File: src/rtl/mips_pipe_pkg.sv
// mips_pipe_pkg: shared state encoding and defaults for the MEM-stage access controller
package mips_pipe_pkg;
  typedef enum logic [1:0] {
    IDLE = 2'd0,
    WAIT = 2'd1,
    ERR  = 2'd2
  } state_t;
  localparam int TIMEOUT_DEF = 15;
endpackage

File: src/rtl/sat_counter16.sv
// sat_counter16: 16-bit up counter that holds at all-ones
module sat_counter16 (
  input  logic        clk,
  input  logic        rst_n,
  input  logic        en,
  output logic [15:0] cnt
);
  always_ff @(posedge clk or negedge rst_n)
    if (!rst_n) cnt <= '0;
    else if (en && cnt != 16'hFFFF) cnt <= cnt + 16'd1;
endmodule

File: src/rtl/mem_access_ctrl.sv
// mem_access_ctrl: MEM-stage data-memory handshake with pipeline stall/bubble control
module mem_access_ctrl
  import mips_pipe_pkg::*;
#(
  parameter int TIMEOUT = TIMEOUT_DEF
) (
  input  logic        clk,
  input  logic        rst_n,
  input  logic        mem_read_in,
  input  logic        mem_write_in,
  input  logic [31:0] addr_in,
  input  logic [31:0] wdata_in,
  input  logic        dmem_ready,
  input  logic [31:0] dmem_rdata,
  output logic        dmem_req,
  output logic        dmem_we,
  output logic [31:0] dmem_addr,
  output logic [31:0] dmem_wdata,
  output logic        stall,
  output logic        mwb_load,
  output logic        mwb_bubble,
  output logic [31:0] rdata_out,
  output logic        mem_error,
  output logic [15:0] stall_cnt
);
  localparam logic [7:0] WLIM = 8'(TIMEOUT - 1);
  state_t state;
  logic [7:0] wcnt;
  assign stall = (state == ERR) || (state == IDLE && (mem_read_in || mem_write_in)) ||
                 (state == WAIT && !dmem_ready);
  assign mwb_load = 1'b1;
  assign mwb_bubble = stall;
  sat_counter16 u_stall_cnt (.clk(clk), .rst_n(rst_n), .en(stall), .cnt(stall_cnt));
  always_ff @(posedge clk or negedge rst_n)
    if (!rst_n) begin
      state      <= IDLE;
      dmem_req   <= 1'b0;
      dmem_we    <= 1'b0;
      dmem_addr  <= '0;
      dmem_wdata <= '0;
      rdata_out  <= '0;
      mem_error  <= 1'b0;
      wcnt       <= '0;
    end else begin
      case (state)
        IDLE:
          if (mem_read_in && mem_write_in) begin
            state     <= ERR;
            mem_error <= 1'b1;
          end else if (mem_read_in || mem_write_in) begin
            state      <= WAIT;
            dmem_req   <= 1'b1;
            dmem_we    <= mem_write_in;
            dmem_addr  <= addr_in;
            dmem_wdata <= wdata_in;
            wcnt       <= '0;
          end
        WAIT:
          // completion wins over a coincident timeout
          if (dmem_ready) begin
            state    <= IDLE;
            dmem_req <= 1'b0;
            wcnt     <= '0;
            if (!dmem_we) rdata_out <= dmem_rdata;
          end else if (wcnt >= WLIM) begin
            state     <= ERR;
            dmem_req  <= 1'b0;
            mem_error <= 1'b1;
          end else wcnt <= wcnt + 8'd1;
        ERR: dmem_req <= 1'b0;
        default: state <= IDLE;
      endcase
    end
endmodule

File: config.mk
export PLATFORM = asap7
export DESIGN_NAME = mem_access_ctrl
export DESIGN_NICKNAME = d
export VERILOG_FILES = /design/src/rtl/mips_pipe_pkg.sv /design/src/rtl/sat_counter16.sv /design/src/rtl/mem_access_ctrl.sv
export SDC_FILE = /design/constraint.sdc
export NUM_CORES = 1
export LEC_CHECK = 0
export BUFFER_PORTS_ARGS = -buffer_cell BUFx2_ASAP7_75t_R
export CAP_MARGIN = 0
export CORE_MARGIN = 1
export CORE_UTILIZATION = 38
export CORNER = BC
export DETAILED_ROUTE_END_ITERATION = 12
export PLACE_DENSITY = 0.74
export SYNTH_ARGS = -nofsm -noshare
export SYNTH_HDL_FRONTEND = slang
export SYNTH_SLANG_ARGS = --single-unit
export TNS_END_PERCENT = 10
File: constraint.sdc
# times in ps, capacitances in fF
create_clock -name clk -period 493 [get_ports clk]
set_input_delay 73.95 -clock clk [delete_from_list [all_inputs] [get_ports clk]]
set_output_delay 73.95 -clock clk [all_outputs]
set_load 0.5 [all_outputs]
# ---- Word level (Yosys, flattened, before mapping)
# Cells that the tools add are included.
dict set report totals {
  register_bits 125
  inputBits 101
  out_inout_bits 118
  wordCells 62
}
dict set report op_classes {
  n_addsub 2
  order_cmp 1
  eq_ne 11
  mux 19
  bitwise 3
  reduce_logical 17
}
# op n
set ops {}
lappend ops {{$mux 8} 4}
lappend ops {{$add 16x1->16 const B} 1}
lappend ops {{$ne 16x16->1 const B} 1}
lappend ops {{$pmux 8 s2} 1}
lappend ops {{$reduce_and 4->1} 3}
lappend ops {{$reduce_and 3->1} 3}
lappend ops {{$add 8x1->8 const B} 1}
lappend ops {{$ge 8x4->1 const B} 1}
lappend ops {{$mux 2} 4}
lappend ops {{$mux 1} 7}
lappend ops {{$ne 2x1->1 const B} 3}
lappend ops {{$pmux 2 s3} 1}
lappend ops {{$logic_and 1x1->1} 4}
lappend ops {{$ne 2x2->1 const B} 2}
lappend ops {{$logic_or 1x1->1} 3}
lappend ops {{$ne 3x1->1 const B} 1}
lappend ops {{$ne 3x2->1 const B} 1}
lappend ops {{$ne 3x3->1 const B} 1}
lappend ops {{$not 1->1} 3}
lappend ops {{$pmux 1 s3} 1}
lappend ops {{$reduce_bool 3->1} 1}
lappend ops {{$eq 2x1->1 const B} 1}
lappend ops {{$eq 2x2->1 const B} 1}
lappend ops {{$logic_not 2->1} 1}
lappend ops {{3 further kinds} 3}

# ---- Longest topological paths before layout
# Gate-level depths: netlist of the first run.
dict set report logic_depth {
  word_depth 5
  depth_mapped 7
  mapped_depth_nobuf 5
}

# ---- Cells and area by module
# From an unflattened synthesis of the first run, not the netlist that was laid out.
dict set report hier_totals {
  hier_cells 553
  hier_area_um2 84.622
}
# module n_inst cells_per_inst area_per_inst_um2 seq_area_each_um2
set by_module_without_submodules {}
lappend by_module_without_submodules {mem_access_ctrl 1 473 72.448 41.320}
lappend by_module_without_submodules {sat_counter16 1 80 12.174 6.065}

# ---- Least setup slack after synthesis of the first run
# Ideal clock, no wire load.
dict set report synth_path {
  kind {input-to-output}
  startpoint {input port mem_read_in}
  endpoint {output port stall}
  arrival_time_ps 159.4
  t_required_ps 419.0
  path_slack_ps 259.7
  stages 5
  n_path_buf 2
  path_cell_list {BUFx2 > NOR2x1 > AO221x1 > INVx2 > BUFx2}
}
dict set report synth_between {
  elab_chain_len 4
}
# item line_no
set synth_lines {}
lappend synth_lines {{start, declared} mem_access_ctrl.sv:9} ;# input logic mem_read_in,
lappend synth_lines {{$logic_or 1x1->1} mem_access_ctrl.sv:29} ;# assign stall = (state == ERR) || (state == IDLE && (mem_read_in || mem_write_in)) ||
lappend synth_lines {{$logic_and 1x1->1} mem_access_ctrl.sv:29}
lappend synth_lines {{$logic_or 1x1->1 (2 in a row)} mem_access_ctrl.sv:29}
lappend synth_lines {{end, declared} mem_access_ctrl.sv:19} ;# output logic stall,
# No other way between the ends.

# ---- Worst setup path in the final report of the first run
dict set report layout_path {
  startpoint {register state[1]}
  endpoint {output port mwb_bubble}
}
dict set report layout_between {
  elab_chain_len 4
  elab_cells_between_ends 7
  classes_between {2 x eq/ne; 5 x reduce/logical}
}
# item line_no
set layout_lines {}
lappend layout_lines {{start, declared} mem_access_ctrl.sv:27} ;# state_t state;
lappend layout_lines {{start signal, assigned} mem_access_ctrl.sv:36} ;# state <= IDLE;
lappend layout_lines {{start signal, assigned} mem_access_ctrl.sv:48} ;# state <= ERR;
lappend layout_lines {{start signal, assigned} mem_access_ctrl.sv:51} ;# state <= WAIT;
lappend layout_lines {{$logic_not 2->1} mem_access_ctrl.sv:29}
lappend layout_lines {{$logic_and 1x1->1} mem_access_ctrl.sv:29}
lappend layout_lines {{$logic_or 1x1->1} mem_access_ctrl.sv:29}
lappend layout_lines {{$logic_or 1x1->1 (*)} mem_access_ctrl.sv:29}
lappend layout_lines {{end, declared} mem_access_ctrl.sv:21} ;# output logic mwb_bubble,
# Every way passes the cells marked *; elsewhere a longest branch is shown, timed or not.

==> results of run 1 <==
-- critical path: cells and delay by family, from the launching register on --
family | cells | cell delay (ps)
buf+inv | 2 | 44
simple gates | 1 | 30
flops | 1 | 61
compound gates | 1 | 42
-- layer usage --
layer / part of all wire / routed length [microns]
M2: 0.34 / 600
M3: 0.45 / 807
M6: 0 / 0
M5: 0.12 / 211
M7: 0 / 0
M4: 0.088 / 156
-- cells by family after synthesis --
logic type	count (synthesis)	synth area share
buffers and inverters	157	0.0987
AND/OR/NAND/NOR	150	0.167
XOR/XNOR	13	0.0265
flip-flops	125	0.570
AO/OA/AOI/OAI	122	0.137
other	1	0.000526
-- synth_stat cells (6+ instances only) --
master | number | area [sq um]
INVx1 | 129 | 5.64
DFFASRHQNx1 | 125 | 47.4
AO21x1 | 102 | 8.92
NOR2x1 | 101 | 8.84
BUFx2 | 14 | 1.02
OA21x2 | 8 | 0.816
OR5x1 | 8 | 0.933
XNOR2x1 | 8 | 1.40
BUFx3 | 7 | 0.612
OR3x1 | 7 | 0.612
BUFx6f | 6 | 0.875
OR2x2 | 6 | 0.525
-- registers in the layout (all words and copies together) (netlist names) --
signal / flops
dmem_addr: 32
dmem_req: 1
dmem_wdata: 32
wcnt: 8
state: 2
rdata_out: 32
mem_error: 1
u_stall_cnt.cnt: 16
dmem_we: 1
-- layout by cell type (no fill, tap or decap), types with 2 or more instances in the layout --
cell           n
BUFx12         2
OAI21x1        3
NAND2x1        3
DFFASRHQNx1  125
AOI21x1        3
BUFx10        16
INVx3          3
OR3x1          7
INVx4          4
BUFx6f         2
XNOR2x1        8
NOR2x1       100
AND4x1         2
AOI211x1       2
TIEHIx1      126
XNOR2x2        5
AND2x2         5
AND5x1         2
BUFx3          2
OR5x1          8
AO21x1       102
OA21x2         8
OR2x2          6
OR4x2          3
AND3x1         4
INVx5          4
BUFx2        216
INVx1        129
OR4x1          5
-- stage by stage --
stage	cells	utilization	hold slack [ps]	total power [mW]
2_1_floorplan	693	-	37.7	1.33
3_3_place_gp	994	0.491	38.8	1.58
3_5_place_dp	994	0.491	40.6	1.59
4_1_cts	1025	0.514	23.1	2.00
5_1_grt	1026	0.516	19.7	2.07
6_report	1026	0.516	21.6	1.99
-- report_power, final --
part           internal, mW  switching, mW
combinational         0.441          0.359
clock                 0.241          0.171
sequential            0.632          0.149
-- area by class of cell --
cell class / instances / area share
inverter: 130 / 0.0514
multi-input combinational: 285 / 0.249
clock buffer: 20 / 0.0362
clock inverter: 11 / 0.00881
sequential: 125 / 0.427
tie: 126 / 0.0497
timing repair buffer: 221 / 0.149
tap: 108 / 0.0284
-- worst min-delay path by stage --
stage | from | end | depth (start not counted)
after global placement | u_stall_cnt.cnt[15]$_DFFE_PN0P_ | u_stall_cnt.cnt[15]$_DFFE_PN0P_ | 1
after CTS | addr_in[29] | dmem_addr[29]$_DFFE_PN0P_ | 2
after detailed placement | u_stall_cnt.cnt[15]$_DFFE_PN0P_ | u_stall_cnt.cnt[15]$_DFFE_PN0P_ | 1
after floorplan | u_stall_cnt.cnt[15]$_DFFE_PN0P_ | u_stall_cnt.cnt[15]$_DFFE_PN0P_ | 1
after global routing | addr_in[0] | dmem_addr[0]$_DFFE_PN0P_ | 2
final | rst_n | rdata_out[22]$_DFFE_PN0P_ | 1
==> run metrics, run 1 <==
run status complete, no violations; Rows 54; largest net degree at the start of global routing 89; Final WS setup approximately 180 ps; drt first pass iters 3; M4 Use GR 0.0318; CTS clk-pin slew, worst paths approximately 12 ps; slowest stage delay, CP a little over 60 ps; final setup vio count 0; Port Buffer Count around 220; M3 Resource Use GR 0.144; die area ~280 sq um; Num Clock Sinks 125; Final nets 1007; placement-stage cell area about 110 sq um; post-synthesis sequential area ratio 0.570; global-route wire length before repair approximately 2800 microns; critical path class register to output pin; maxcap violations 0; antenna-violating nets left 0; Final Hold Fails 0; synth warn 1; FMAX 3.15 GHz; HPWL Detailed between 1000 and 1500 microns; DR WL/cell 1.73 microns; crit path launch state[1]$_DFFE_PN0P_; Die H roughly 17 microns; GRT overflow 0; total number of vias approximately 5900; Layout area overhead 33.3%; crit-path max FO 11; DRC viols 0; GRT M2 Usage 0.154; setup repair bufs after CTS 0; TritonCTS clock tree built; Vias/cell between 5 and 6; Worst setup EP type output pin; Synth Instances about 570; Mapped Avg Cell Area about 0.15 sq um; HP Class primary input to asynchronous set/reset pin; area occupied by multi-input gates ~28 sq um; vias in the first global route roughly 5800; Slew HR 0.336; routability cong. 0.547; initial core utilization 0.387; Startpoint Class register; Unique masters post-synth 32; share of layout cells above drive strength 1 0.312; Post-synth ARST share 1.00; clock buffer depth 2; antenna cell count 0; Post-Syn Area between 80 and 90 sq um; worst-path cell chain AND2x2 > AO221x1 > INVx2 > BUFx2; root buffer cell BUFx4; Num CTS Buffers 17; unrepaired setup endpoints after global routing no; clock skew around 4 ps; Storage cell area between 40 and 50 sq um; Max Slew Vio Count 0; Slowest cell on crit path DFFASRHQNx1; Fillers between 1000 and 1500; worst setup path end mwb_bubble; Period minus WS final between 300 and 400 ps; GR peak layer M2; Primary FF master, synth DFFASRHQNx1; RR Startpoint state[0]$_DFFE_PN0P_; post-route setup TNS 0 ps; core footprint roughly 210 sq um; cells on worst reg2reg path 4; Leakage 49.3 nW; Die X ~17 microns; pwr/cell area ~18000 nW/um^2; # H-tree levels 4; Final Cell Area around 110 sq um; CP arrival 243 ps; VDD IR max 0.00390 V; PostCTS Resize Cnt 0; pre-CTS WS 225 ps; worst flop-to-flop path endpoint rdata_out[31]$_DFFE_PN0P_; Clock Latency Late Sink 62 ps; WP data required about 420 ps; worst-margin pin slew around 210 ps; GRT Util Overall 0.0774; total wire length approximately 1800 microns; Boundary Pins about 220; initial DRC count around 150; r2r setup slk between 200 and 250 ps; flops & latches, synth ~130; fin crit share 0.643; hold buffer count at cts 0
Note: power is estimated with default switching activity, not from simulation.
==> run 2, diff against run 1 <==
clock period = 300 ps   (was 493 ps; I/O delays follow)
==> run metrics, run 2 (synthesized netlist as in run 1, its figures left out) <==
GRT overflow 0 (unchanged); worst-path cell chain AND2x2 > AO221x1 > INVx2 > BUFx2; maxcap violations 0 (unchanged); CP top delay family flip-flops; Leakage 54.5 nW (+10%); crit-path max FO 11 (unchanged); Layout area overhead 42.9%; Boundary Pins 219 (unchanged); CP Buf/Inv Count 2 (unchanged); GRT Util Overall 0.0820 (+0.00462); Final nets 1107 (+9.9%); Storage cell area 47.4 sq um (unchanged); Port Buffer Count 217 (unchanged); area occupied by multi-input gates 27.6 sq um (unchanged); setup repair bufs after CTS 0 (unchanged); VDD IR max 0.00694 V (+78%); Die X 16.8 microns (unchanged); Num Clock Sinks 125 (unchanged); WP data required 255 ps (-164 ps); share of layout cells above drive strength 1 0.379 (+0.0676); Fillers 1118 (-5.8%); global-route wire length before repair 3000 microns (+6.5%); critical path class register to output pin; HPWL Detailed 1370 microns (+1.2%); fin crit share 0.951; final setup vio count 0 (unchanged); final core area utilization 0.553 (+0.0370); DRC viols 0 (unchanged); die area 282 sq um (unchanged); routability cong. 0.550 (+0.70%); drt first pass iters 3 (unchanged); HP Class primary input to asynchronous set/reset pin; pwr/cell area 28400 nW/um^2 (+58%); CP arrival 240 ps (-3 ps); largest net degree at the start of global routing 64 (-28%); antenna-violating nets left 0 (unchanged); Clock Latency Late Sink 61 ps (about the same); Num CTS Buffers 17 (unchanged); Routed M4 length 153 microns (-1.9%); most frequent cells in the layout BUFx2, INVx1, TIEHIx1; Max Slew Vio Count 0 (unchanged); TritonCTS clock tree built; PostCTS Resize Cnt 0 (unchanged); slowest stage delay, CP 60 ps (about the same); Slew HR 0.429 (+0.0928); top layer in use M5; initial DRC count 117 (-23%); run status finished, violations left; DR WL M3 949 microns (+18%); # H-tree levels 4 (unchanged); total number of vias 6365 (+7.5%); Die H 16.8 microns (unchanged); worst-margin pin slew 183 ps (-29.7 ps); Final Hold Fails 2 (+2); antenna cell count 0 (unchanged); Slowest cell on crit path DFFASRHQNx1; Vias/cell 5.65 (-2.0%); CTS clk-pin slew, worst paths 12 ps (about the same); unrepaired setup endpoints after global routing no; Rows 54 (unchanged); Startpoint Class register; post-route setup TNS 0 ps (unchanged); clock skew 3.66 ps (-0.337 ps); Worst setup EP type output pin; clock buffer depth 2 (unchanged); total wire length 1870 microns (+5.2%); core footprint 215 sq um (unchanged); FMAX 3.50 GHz; failing checks negative hold slack; Min Hold Slack -0.639 ps (-22.3 ps); RR Startpoint state[1]$_DFFE_PN0P_; M2 wire length 623 microns (+3.8%); top flop regs dmem_addr x32, dmem_wdata x32, rdata_out x32; DR WL/cell 1.66 microns (-4.1%); initial core utilization 0.387 (unchanged); Period minus WS final about 290 ps; root buffer cell BUFx4; crit path launch state[1]$_DFFE_PN0P_; vias in the first global route 6366 (+11%); hold buffer count at cts 96 (+96); commonest non-fill, non-tap cell in the layout BUFx2
==> run 2: routing by layer <==
layer	vias up	track usage
M1	2490	-
M2	3315	0.161
M3	385	0.173
M4	175	0.0270
M5	0	0.0408
M6	0	0
M7	-	0
==> run 2: where the power goes <==
part	switching [mW]	internal (mW)
clock network	0.267	0.457
registers	0.245	1.04
logic	0.609	0.757
==> run 2: worst paths after layout <==
path / end / slack, ps / cells after the start
setup / recovery: mwb_bubble / 15 / 4
hold / removal: rdata_out[21]$_DFFE_PN0P_ / -0.6 / 2
setup reg to reg: dmem_wdata[17]$_DFFE_PN0P_ / 63 / 5
hold reg to reg: u_stall_cnt.cnt[15]$_DFFE_PN0P_ / 41 / 1
max in group asynchronous: wcnt[7]$_DFFE_PN0P_ / 187 / 3
min in group clk: dmem_we$_DFFE_PN0P_ / 6 / 2
==> run 2: worst reg2reg max path, stage by stage, from the launching register on <==
cell	delay [ps]
DFFASRHQNx1	60
NAND2x1	28
NOR2x2	39
BUFx24	49
NOR2x1	32
AO21x1	14
==> run 2: area by class of cell <==
cell class / count / share of cell area
clock buffers: 24 / 0.0402
clock inverters: 7 / 0.00491
inverters: 130 / 0.0480
multi-input cells: 285 / 0.232
flip-flops and latches: 125 / 0.399
well taps: 108 / 0.0265
tie cells: 126 / 0.0464
repair buffers: 321 / 0.203
==> run 2: stage by stage <==
step / power, mW / hold slack (ps) / cell area [sq um] / worst slack [ps] / cells
after floorplan: 2.19 / 28.1 / 88.7 / 108 / 693
after global placement: 2.61 / 39.0 / 106 / 79.5 / 999
after detailed placement: 2.63 / 41.1 / 106 / 76.2 / 999
after CTS: 3.39 / 3.51 / 119 / 13.2 / 1126
after global routing: 3.50 / 1.29 / 119 / 3.88 / 1126
final: 3.37 / -0.639 / 119 / 14.6 / 1126
==> run 3, diff against run 2 <==
ABC_CLOCK_PERIOD_IN_PS = 300   (was default)
CELL_PAD_IN_SITES_DETAIL_PLACEMENT = 1   (was default)
CELL_PAD_IN_SITES_GLOBAL_PLACEMENT = 1   (was default)
PLACE_DENSITY = 0.88   (was 0.74)
==> run metrics, run 3 (synthesized netlist as in run 1, its figures left out) <==
Final WS setup 13.4 ps (-1.24 ps); most frequent cells in the layout BUFx2, INVx1, TIEHIx1; initial DRC count 102 (-13%); unrepaired setup endpoints after global routing no; Vias/cell 5.91 (+4.5%); GRT overflow 0 (unchanged); commonest non-fill, non-tap cell in the layout BUFx2; Logic pwr share 0.411 (+0.006); # placed instances 1000 (+0.10%); worst-margin pin slew 125 ps (-57.8 ps); post-route setup TNS 0 ps (unchanged); Pint 2.18 mW (-3.4%); slowest stage delay, CP 60 ps (about the same); M4 Use GR 0.0338 (+0.00681); routability cong. 0.546 (-0.80%); antenna-violating nets left 0 (unchanged); FMAX 3.49 GHz (-0.43%); maxcap violations 0 (unchanged); GR peak layer M3; crit-path max FO 11 (unchanged); drt first pass iters 3 (unchanged); CP Buf/Inv Count 3 (+1); Die X 16.8 microns (unchanged); pre-CTS WS 76.5 ps (+0.261 ps); Num Clock Sinks 125 (unchanged); run status complete, no violations; GRT Util Overall 0.0953 (+0.0133); vias in the first global route 6827 (+7.2%); Final nets 1108 (+0.090%); clock buffer depth 2 (unchanged); Num CTS Buffers 17 (unchanged); pwr/cell area 28300 nW/um^2 (-0.37%); Slowest cell on crit path DFFASRHQNx1; GRT M2 Usage 0.171 (+0.00988); Port Buffer Count 217 (unchanged); Startpoint Class register; Rows 54 (unchanged); HPWL Detailed 1520 microns (+11%); Worst setup EP type output pin; Boundary Pins 219 (unchanged); DR WL/cell 1.96 microns (+18%); critical path class register to output pin; Layout Cells excl Fill 1128 (+0.18%); root buffer cell BUFx4; top flop regs dmem_addr x32, dmem_wdata x32, rdata_out x32; Fillers 1593 (+42%); setup repair bufs after CTS 0 (unchanged); die area 282 sq um (unchanged); Die H 16.8 microns (unchanged); core footprint 215 sq um (unchanged); r2r setup slk 71 ps (+8 ps); Final Power 3.34 mW (-0.89%); Period minus WS final 287 ps (+1.24 ps); fin crit share 0.955 (+0.00413); DRC viols 0 (unchanged); total wire length 2210 microns (+18%); final setup vio count 0 (unchanged); global-route wire length before repair 3430 microns (+14%); total number of vias 6666 (+4.7%); Clock power frac 0.202 (-0.013); Clock Latency Late Sink 61 ps (about the same); Slew HR 0.610 (+0.181); M3 Resource Use GR 0.217 (+0.0442); VDD IR max 0.00742 V (+6.9%); HP Class primary input to asynchronous set/reset pin; TritonCTS clock tree built; CTS clk-pin slew, worst paths 12 ps (about the same); CP arrival 242 ps (about the same); worst-path cell chain INVx1 > AO221x1 > INVx2 > BUFx2; area occupied by multi-input gates 27.6 sq um (unchanged); Leakage 53.7 nW (-1.4%); Final Hold Fails 0 (-2); CP top delay family buffers and inverters; PostCTS Resize Cnt 0 (unchanged); Net Switching 1.17 mW (+4.2%); WP data required 255 ps (about the same); Layout area overhead 42.1%; clock skew 3.92 ps (+0.267 ps); Storage cell area 47.4 sq um (unchanged); Max Slew Vio Count 0 (unchanged); Reg power frac 0.387 (+0.007); initial core utilization 0.387 (unchanged); antenna cell count 0 (unchanged); # H-tree levels 4 (unchanged); share of layout cells above drive strength 1 0.380 (+0.00122); switching share of power 0.349 (+0.0171); largest net degree at the start of global routing 59 (-7.8%)
-- run 3: timing repair --
item	CTS	global route
hold buffers	96	0
hold endpoints to repair	107	0
endpoints found under the setup margin	0	0
-- run 3: power groups by stage --
stage	Sequential (mW)	Clock [mW]	Combinational [mW]
after floorplan	1.26	0	0.930
after global placement	1.29	0	1.31
after detailed placement	1.30	0	1.33
after CTS	1.29	0.686	1.37
after global routing	1.31	0.707	1.44
final	1.29	0.677	1.38
-- run 3: path summary, 6_finish.rpt --
path,from,endpoint,depth (start not counted)
worst max-delay path,state[0]$_DFFE_PN0P_,mwb_bubble,4
worst min-delay path,rst_n,rdata_out[26]$_DFFE_PN0P_,2
worst max register to register,state[1]$_DFFE_PN0P_,u_stall_cnt.cnt[4]$_DFFE_PN0P_,5
worst min register to register,u_stall_cnt.cnt[15]$_DFFE_PN0P_,u_stall_cnt.cnt[15]$_DFFE_PN0P_,1
max in group asynchronous,rst_n,dmem_addr[21]$_DFFE_PN0P_,3
min in group clk,mem_write_in,dmem_we$_DFFE_PN0P_,2
-- run 3: metrics by stage --
stage | hold slack [ps] | area (sq um) | util
final | 2.08 | 118 | 0.550
after global routing | 1.09 | 118 | 0.550
after CTS | 3.10 | 118 | 0.550
after detailed placement | 39.1 | 106 | 0.494
after global placement | 39.1 | 106 | 0.494
after floorplan | 28.1 | 88.7 | -
-- run 3: cell type report --
| cell class | count | share of cell area |
|---|---|---|
| Sequential cell | 125 | 0.401 |
| Multi-Input combinational cell | 285 | 0.234 |
| Timing Repair Buffer | 322 | 0.202 |
| Inverter | 130 | 0.0482 |
| Tie cell | 126 | 0.0466 |
| Clock buffer | 21 | 0.0340 |
| Tap cell | 108 | 0.0266 |
| Clock inverter | 11 | 0.00826 |
-- run 3: per-layer routing --
| metal | vias up | routed length, microns |
|---|---|---|
| M3 | 409 | 1200 |
| M6 | 0 | 0 |
| M4 | 180 | 171 |
| M5 | 0 | 149 |
| M1 | 2494 | - |
| M7 | - | 0 |
| M2 | 3583 | 691 |
